===== config.mk =====
export PLATFORM = ihp-sg13g2
export DESIGN_NAME = phy_rst_seq
export DESIGN_NICKNAME = d
export VERILOG_FILES = /design/src/rtl/phy_rst_seq.sv
export SDC_FILE = /design/constraint.sdc
export NUM_CORES = 1
export LEC_CHECK = 0
export ABC_AREA = 1
export BUFFER_PORTS_ARGS = -buffer_cell sg13g2_buf_2
export CAP_MARGIN = 25
export CORE_ASPECT_RATIO = 1.25
export CORE_MARGIN = 20
export CORE_UTILIZATION = 48
export DETAILED_ROUTE_END_ITERATION = 10
export PLACE_DENSITY = 0.7
export SLEW_MARGIN = 5
export SYNTH_ARGS = -nofsm -noshare
export SYNTH_HDL_FRONTEND = slang
export SYNTH_SLANG_ARGS = --single-unit

===== constraint.sdc =====
create_clock -name clkIn -period 1.6 [get_ports clkIn]
set_input_delay 0.24 -clock clkIn [delete_from_list [all_inputs] [get_ports clkIn]]
set_output_delay 0.24 -clock clkIn [all_outputs]
set_load 0.02 [all_outputs]

===== src/rtl/phy_rst_seq.sv =====
`default_nettype none
// +------------------------------------------------------------------------+
// | Module      : phy_rst_seq                                              |
// | Description : RGMII PHY bring-up sequencer. Waits for stable MMCM      |
// |               lock, pulses the PHY hardware reset, waits for the PHY   |
// |               to settle, then releases the fabric Ethernet datapath.   |
// |               Lock loss restarts the sequence. PHY interrupts are      |
// |               latched while READY.                                     |
// | Options     : define PHY_RST_SEQ_TIMEOUT_EN to add the WAIT_LOCK       |
// |               timeout, the FAULT state and the faultOut port.          |
// | Revision    : 1.0  initial release                                     |
// +------------------------------------------------------------------------+
module phy_rst_seq #(
  parameter int LOCK_STABLE_CYCLES  = 1000,
  parameter int PHY_RST_CYCLES      = 1_000_000,
  parameter int PHY_WAIT_CYCLES     = 5_000_000,
  parameter int LOCK_TIMEOUT_CYCLES = 10_000_000
) (
  input  logic       clkIn,
  input  logic       rstIn,
  input  logic       mmcm0LockedIn,
  input  logic       mmcm1LockedIn,
  input  logic       intBIn,
  input  logic       intAckIn,
  output logic       phyRstBOut,
  output logic       datapathRstOut,
  output logic       readyOut,
  output logic       intPendingOut,
  output logic [7:0] lockLossCntOut,
  output logic [2:0] stateOut
`ifdef PHY_RST_SEQ_TIMEOUT_EN
  ,
  output logic       faultOut
`endif
);

  // One shared cycle counter, wide enough for the longest interval.
  localparam int c_MAX_A = (LOCK_STABLE_CYCLES > PHY_RST_CYCLES) ? LOCK_STABLE_CYCLES : PHY_RST_CYCLES;
  localparam int c_MAX_B = (PHY_WAIT_CYCLES > LOCK_TIMEOUT_CYCLES) ? PHY_WAIT_CYCLES : LOCK_TIMEOUT_CYCLES;
  localparam int c_MAX   = (c_MAX_A > c_MAX_B) ? c_MAX_A : c_MAX_B;
  localparam int c_CW    = (c_MAX > 1) ? $clog2(c_MAX) : 1;

  // Terminal counts: the counter starts at 0 on state entry.
  localparam logic [c_CW-1:0] c_LS_LAST = c_CW'(LOCK_STABLE_CYCLES - 1);
  localparam logic [c_CW-1:0] c_PR_LAST = c_CW'(PHY_RST_CYCLES - 1);
  localparam logic [c_CW-1:0] c_PW_LAST = c_CW'(PHY_WAIT_CYCLES - 1);
`ifdef PHY_RST_SEQ_TIMEOUT_EN
  localparam logic [c_CW-1:0] c_LT_LAST = c_CW'(LOCK_TIMEOUT_CYCLES - 1);
`endif

  typedef enum logic [2:0] {
    S_IDLE        = 3'd0,
    S_WAIT_LOCK   = 3'd1,
    S_LOCK_STABLE = 3'd2,
    S_PHY_RST     = 3'd3,
    S_PHY_WAIT    = 3'd4,
    S_READY       = 3'd5,
    S_FAULT       = 3'd6
  } state_t;

  state_t          r_state;
  state_t          w_state_nxt;
  logic [c_CW-1:0] r_cnt;
  logic            w_cnt_run;

  logic r_lock0_meta, r_lock0_sync;
  logic r_lock1_meta, r_lock1_sync;
  logic r_intB_meta, r_intB_sync, r_intB_d;
  logic w_locks;
  logic w_int_fall;

  logic       r_phy_rst_b;
  logic       r_dp_rst;
  logic       r_ready;
  logic       r_int_pend;
  logic [7:0] r_loss_cnt;
`ifdef PHY_RST_SEQ_TIMEOUT_EN
  logic       r_fault;
`endif

  // Two-flop synchronisers for the asynchronous inputs, plus an edge-detect stage for intB.
  always_ff @(posedge clkIn) begin
    if (rstIn) begin
      r_lock0_meta <= 1'b0;
      r_lock0_sync <= 1'b0;
      r_lock1_meta <= 1'b0;
      r_lock1_sync <= 1'b0;
      r_intB_meta  <= 1'b1;
      r_intB_sync  <= 1'b1;
      r_intB_d     <= 1'b1;
    end else begin
      r_lock0_meta <= mmcm0LockedIn;
      r_lock0_sync <= r_lock0_meta;
      r_lock1_meta <= mmcm1LockedIn;
      r_lock1_sync <= r_lock1_meta;
      r_intB_meta  <= intBIn;
      r_intB_sync  <= r_intB_meta;
      r_intB_d     <= r_intB_sync;
    end
  end

  assign w_locks    = r_lock0_sync & r_lock1_sync;
  assign w_int_fall = r_intB_d & ~r_intB_sync;

  // Next-state selection; lock loss always wins over interval completion.
  always_comb begin
    w_state_nxt = r_state;
    case (r_state)
      S_IDLE:        w_state_nxt = S_WAIT_LOCK;
      S_WAIT_LOCK: begin
        if (w_locks) w_state_nxt = S_LOCK_STABLE;
`ifdef PHY_RST_SEQ_TIMEOUT_EN
        else if (r_cnt == c_LT_LAST) w_state_nxt = S_FAULT;
`endif
      end
      S_LOCK_STABLE: begin
        if (!w_locks) w_state_nxt = S_WAIT_LOCK;
        else if (r_cnt == c_LS_LAST) w_state_nxt = S_PHY_RST;
      end
      S_PHY_RST: begin
        if (!w_locks) w_state_nxt = S_WAIT_LOCK;
        else if (r_cnt == c_PR_LAST) w_state_nxt = S_PHY_WAIT;
      end
      S_PHY_WAIT: begin
        if (!w_locks) w_state_nxt = S_WAIT_LOCK;
        else if (r_cnt == c_PW_LAST) w_state_nxt = S_READY;
      end
      S_READY: begin
        if (!w_locks) w_state_nxt = S_WAIT_LOCK;
      end
      S_FAULT:       w_state_nxt = S_FAULT;
      default:       w_state_nxt = S_IDLE;
    endcase
  end

  // Only the timed states advance the counter, so it never wraps.
  always_comb begin
    w_cnt_run = (r_state == S_LOCK_STABLE) || (r_state == S_PHY_RST) || (r_state == S_PHY_WAIT);
`ifdef PHY_RST_SEQ_TIMEOUT_EN
    if (r_state == S_WAIT_LOCK) w_cnt_run = 1'b1;
`endif
  end

  // State, counter and registered outputs, all decoded from the state being entered.
  always_ff @(posedge clkIn) begin
    if (rstIn) begin
      r_state     <= S_IDLE;
      r_cnt       <= '0;
      r_phy_rst_b <= 1'b0;
      r_dp_rst    <= 1'b1;
      r_ready     <= 1'b0;
      r_int_pend  <= 1'b0;
      r_loss_cnt  <= 8'd0;
`ifdef PHY_RST_SEQ_TIMEOUT_EN
      r_fault     <= 1'b0;
`endif
    end else begin
      r_state <= w_state_nxt;
      if (w_state_nxt != r_state) r_cnt <= '0;
      else if (w_cnt_run) r_cnt <= r_cnt + 1'b1;

      r_phy_rst_b <= (w_state_nxt == S_PHY_WAIT) || (w_state_nxt == S_READY);
      r_ready     <= (w_state_nxt == S_READY);
      r_dp_rst    <= (w_state_nxt != S_READY);
`ifdef PHY_RST_SEQ_TIMEOUT_EN
      r_fault     <= (w_state_nxt == S_FAULT);
`endif

      if ((r_state == S_READY) && !w_locks && (r_loss_cnt != 8'hFF))
        r_loss_cnt <= r_loss_cnt + 8'd1;

      // A new edge takes precedence over a coincident ack.
      if ((r_state == S_READY) && (w_state_nxt == S_READY)) begin
        if (w_int_fall) r_int_pend <= 1'b1;
        else if (intAckIn) r_int_pend <= 1'b0;
      end else begin
        r_int_pend <= 1'b0;
      end
    end
  end

  assign phyRstBOut     = r_phy_rst_b;
  assign datapathRstOut = r_dp_rst;
  assign readyOut       = r_ready;
  assign intPendingOut  = r_int_pend;
  assign lockLossCntOut = r_loss_cnt;
  assign stateOut       = r_state;
`ifdef PHY_RST_SEQ_TIMEOUT_EN
  assign faultOut       = r_fault;
`endif

endmodule
`default_nettype wire

Word level (Yosys, flattened, before mapping)
Index checks and enable logic that the tools add are counted.
{"block": "word_totals", "wordCells": 56, "mem_count": 0, "ramBits": 0, "inputBits": 6, "reg_bits": 46, "mem_bits_ro": 0, "output_inout_bits": 15, "latch_bits": 0}
{"block": "op_classes", "n_mux": 11, "n_addsub": 2, "n_eq_ne": 14, "multipliers": 0, "div_mod_pow": 0, "bitwise": 4, "shift": 0, "order_cmp": 0, "n_reduce_logical": 11}
{"operator": "$add A24 B1 Y24 const B", "count": 1}
{"operator": "$eq A24 B10 Y1 const B", "count": 1}
{"operator": "$eq A24 B20 Y1 const B", "count": 1}
{"operator": "$eq A24 B23 Y1 const B", "count": 1}
{"operator": "$mux W3", "count": 8}
{"operator": "$pmux W3 S7", "count": 1}
{"operator": "$eq A3 B3 Y1 const B", "count": 5}
{"operator": "$add A8 B1 Y8 const B", "count": 1}
{"operator": "$ne A8 B8 Y1 const B", "count": 1}
{"operator": "$eq A3 B2 Y1 const B", "count": 2}
{"operator": "$reduce_or A2 Y1", "count": 2}
{"operator": "$eq A3 B1 Y1 const B", "count": 1}
{"operator": "$logic_and A1 B1 Y1", "count": 3}
{"operator": "$logic_not A3 Y1", "count": 1}
{"operator": "$logic_or A1 B1 Y1", "count": 3}
{"operator": "$ne A3 B3 Y1", "count": 1}
{"operator": "$ne A3 B3 Y1 const B", "count": 1}
{"operator": "$and A1 B1 Y1", "count": 2}
{"operator": "$mux W1", "count": 2}
{"operator": "$not A1 Y1", "count": 2}
{"operator": "$reduce_bool A2 Y1", "count": 1}
{"operator": "$logic_not A1 Y1", "count": 1}

Logic depth before layout (Yosys ltp)
{"block": "depth", "ltp_word": 8, "depth_mapped": 14, "mapped_depth_nobuf": 14}

Worst setup path before layout
No wires, ideal clock.
{"block": "synth_path", "path_kind": "flip-flop to flip-flop", "startpoint": "register r_state[1] (netlist: stateOut[1])", "endpoint": "register r_cnt[22]", "slack_ps": -171, "n_path_buf": 0, "path_stages_with_launch": 13, "period_less_slack_ps": 1771, "t_arrival_ps": 1653, "t_required_ps": 1482, "setup_ps": 118, "path_cell_list": "dfrbpq_1 -> inv_4 -> nand3_1 -> nand2_2 -> nand4_1 -> nor3_2 -> nand3_1 -> nor3_2 -> nand3_1 -> nor3_2 -> and2_1 -> nor2_1 -> nor2_2"}
{"block": "synth_via", "elab_chain_cells": 5, "elab_cells_between_ends": 20, "classes_between": "7 x eq/ne; 9 x mux; 4 x reduce/logical"}
{"element": "start: declaration", "line_no": "61", "text": "state_t r_state;"}
{"element": "start signal: assignment", "line_no": "158", "text": "r_state <= w_state_nxt;"}
{"element": "$mux W3 (on tied branches)", "line_no": "126, 118, 122"}
{"element": "$mux W3 (on tied branches)", "line_no": "125, 117, 121"}
{"element": "$pmux W3 S7", "line_no": "108", "text": "case (r_state)"}
{"element": "$ne A3 B3 Y1", "line_no": "159", "text": "if (w_state_nxt != r_state) r_cnt <= '0;"}
{"element": "$reduce_or A2 Y1 (no source line)"}
{"element": "end signal: assignment", "line_no": "160", "text": "else if (w_cnt_run) r_cnt <= r_cnt + 1'b1;"}
{"element": "end: declaration", "line_no": "63", "text": "logic [c_CW-1:0] r_cnt;"}
Parallel ways exist; a longest one is shown, timed or not.
A chain may end at the register's enable or synchronous reset.

Worst setup path after layout
{"block": "layout_path", "startpoint": "register r_cnt[3]", "endpoint": "register r_cnt[22]"}
{"block": "layout_via", "elab_chain_cells": 6, "elab_cells_between_ends": 13, "classes_between": "1 x add/sub; 4 x eq/ne; 7 x mux; 1 x reduce/logical"}
{"element": "$eq A24 B23 Y1 (tied with other cells)", "line_no": "126", "text": "else if (r_cnt == c_PW_LAST) w_state_nxt = S_READY;"}
{"element": "$mux W3 (on tied branches)", "line_no": "126, 118, 122"}
{"element": "$mux W3 (on tied branches)", "line_no": "125, 117, 121"}
{"element": "$pmux W3 S7", "line_no": "108"}
{"element": "$ne A3 B3 Y1", "line_no": "159"}
{"element": "$reduce_or A2 Y1 (no source line)"}
Parallel ways exist; a longest one is shown, timed or not.

==> results.sh <==
export IMPL_yosysSeqAreaShare_pct=55.60
export IMPL_synth_seq_cells=46
export IMPL_core_um2=8020
export IMPL_grt_setup_unrepaired="true"
export IMPL_synth_top_area_cell="dfrbpq_1"
export IMPL_finalMaxSlewViolations=0
export IMPL_routed_wirelength_um=6626
export IMPL_synth_flop_cell="dfrbpq_1"
export IMPL_vias=1898
export IMPL_final_util_pct=63.71
export IMPL_timing_critical_path_mode_cell="nor3_2"
export IMPL_yosysMostFrequentCell="nor2_1"
export IMPL_routedWlPerCell_um=17.67
export IMPL_slowest_stage="nor3_2"
export IMPL_cts_max_path_buffers=2
export IMPL_die_y_um=142.7
export IMPL_grt_util_metal4_pct=0.1091
export IMPL_ys_warn_count=1
export IMPL_grt_pass1_vias=1936
export IMPL_critical_path_endpoint_type="flip-flop"
export IMPL_fmax_mhz=626.2
export IMPL_ys_types=26
export IMPL_pre_cts_slack_ns=-0.05572
export IMPL_antennaDiodeCount=0
export IMPL_cts_tree="built"
export IMPL_area_delta_synth_final_pct=26.05
export IMPL_period_share_pct=99.80
export IMPL_layout_setup_ws_ns=0.003169
export IMPL_fanout_violations=0
export IMPL_setup_viol=0
export IMPL_hold_violations=0
export IMPL_relSlewSlack_pct=88.21
export IMPL_cts_made_buffers=9
export IMPL_critPathKind="reg2reg"
export IMPL_worstPathArrival_ns=1.71
export IMPL_gp_congestion=0.4917
export IMPL_clock_sinks=46
export IMPL_status="completed"
export IMPL_dpl_hpwl_um=5047
export IMPL_num_rows=26
export IMPL_synthTopCellsByArea="dfrbpq_1, nor2_1, nor3_1"
export IMPL_antenna_found_initial=0
export IMPL_gr_usage_metal2_pct=15.13
export IMPL_fin_hold_ws_ns=0.1568
export IMPL_start_util_pct=50.54
export IMPL_fin_nets=376
export IMPL_drtPass1Iterations=4
export IMPL_final_min_clock_period_ns=1.597
export IMPL_vdd_drop_max_v=0.003611
export IMPL_syn_area_um2=4053
export IMPL_syn_area_per_cell_um2=15.35
export IMPL_die_area_um2=17440
export IMPL_worstSkewPairLatency_ns=0.23
export IMPL_clock_skew_ns=0.003080
export IMPL_ff2ff_path_depth=11
export IMPL_crit_chain="inv_1, nor3_2, nand4_1, nor3_2, nand3_1, nor3_2, nand3_1, nor3_2, and2_1, nor2_2, nor2_2"
export IMPL_drt_iter0_markers=78
export IMPL_use_metal3_pct=8.120
export IMPL_timing_critical_path_buf_inv=1
export IMPL_power_leakage_nw=198.1
export IMPL_grt_ovfl_total=0
export IMPL_cpPeakStageDelay_ns=0.21
export IMPL_drive_above_1_share_pct=19.20
export IMPL_io_pins=21
export IMPL_die_x_um=122.2
export IMPL_worstSetupStartpointType="flip-flop"
export IMPL_cp_top_family="simple AND/OR/NAND/NOR gates"
export IMPL_clockRootBuffer="buf_4"
export IMPL_path_depth=11
export IMPL_ant_nets=0
export IMPL_whs_path_depth=2
export IMPL_grt_max_degree=9
export IMPL_cts_max_level=3
export IMPL_drv_cap=0
export IMPL_routed_via_density=5.061
export IMPL_critPathMaxFanout=5
export IMPL_worstMarginPinSlew_ns=0.2956
export IMPL_grt_pass1_wl_um=10680
export IMPL_clkTransAtPathRegs_ns=0.05
export IMPL_taps=0
export IMPL_synth_common_cells="nor2_1, dfrbpq_1, inv_1, nor3_1, nand2_1"
export IMPL_grt_busiest_layer="Metal2"
export IMPL_drc=0
export IMPL_synth_top_area_share_pct=55.60
export IMPL_power_density_nw_per_um2=410.1
export IMPL_grt_total_usage_pct=5.641
export IMPL_required_ns=1.72
export IMPL_hp_class="in2reg"
export IMPL_numPortBuffers=20
export IMPL_synthCells=264
-- logic make-up after synthesis --
| logic type | synth area share, % |
|---|---|
| xor+xnor | 0.3581 |
| flops | 55.60 |
| buf+inv | 6.356 |
| simple gates | 33.17 |
| other cells | 0.1791 |
| compound gates | 4.340 |
-- per-stage QoR --
| step | total power (W) | std cells | setup TNS, ns | area, µm² |
|---|---|---|---|---|
| 2_1_floorplan | 0.001600 | 309 | -0.4180 | 4385 |
| 3_3_place_gp | 0.001614 | 354 | -0.001624 | 4759 |
| 6_report | 0.002096 | 375 | 0 | 5109 |
| 4_1_cts | 0.002109 | 371 | 0 | 4973 |
| 3_5_place_dp | 0.001614 | 354 | -0.4414 | 4759 |
| 5_1_grt | 0.002166 | 375 | -1.604 | 5109 |
-- state kept, by name (all words and copies together), names as in the netlist --
signal,flops
datapathRstOut,1
intPendingOut,1
lockLossCntOut,8
phyRstBOut,1
r_cnt,24
r_intB_d,1
r_intB_meta,1
r_intB_sync,1
r_lock0_meta,1
r_lock0_sync,1
r_lock1_meta,1
r_lock1_sync,1
readyOut,1
stateOut,3
-- path summary, 6_finish.rpt --
path,start,end,slack [ns]
max,r_cnt[3],r_cnt[22],0.003
min,mmcm1LockedIn,r_lock1_meta,0.16
max reg2reg,r_cnt[3],r_cnt[22],0.003
min reg2reg,r_lock0_meta,r_lock0_sync,0.26
-- where the power goes --
part | internal (W) | switching [W]
combinational | 0.0000167 | 0.0000334
sequential | 0.00155 | 0.00000147
clock | 0.000245 | 0.000251
-- cell usage in the layout (no fill, tap or decap), types with 6 or more instances in the layout --
master	instances
tiehi	46
nor2_1	44
dfrbpq_1	41
inv_1	35
buf_1	34
nor3_1	23
buf_2	22
nand2_1	18
nand3_1	14
a21oi_1	11
buf_4	11
nor3_2	10
nor2b_1	8
inv_2	6
nand2b_1	6
-- what timing repair did --
item	in CTS	in global routing
setup buffers	1	5
setup endpoints to repair	21	24
pin swaps	1	6
resized for setup	4	22
hold buffers	0	0
-- routing by layer --
layer   wire [µm]  share of wire, %
Metal2       3867                58
Metal3       2450                37
Metal4        283               4.3
Metal5         24              0.36
-- final cells by class --
class                   count  area [µm²]
tie cells                  46       333.8
inverters                  40       234.1
repair buffers             54       462.7
clock buffers              14       166.9
multi-input cells         173        1638
clock inverters             2       10.89
fillers                   444        2910
flip-flops and latches     46        2263
(Power assumes the default switching activity.)
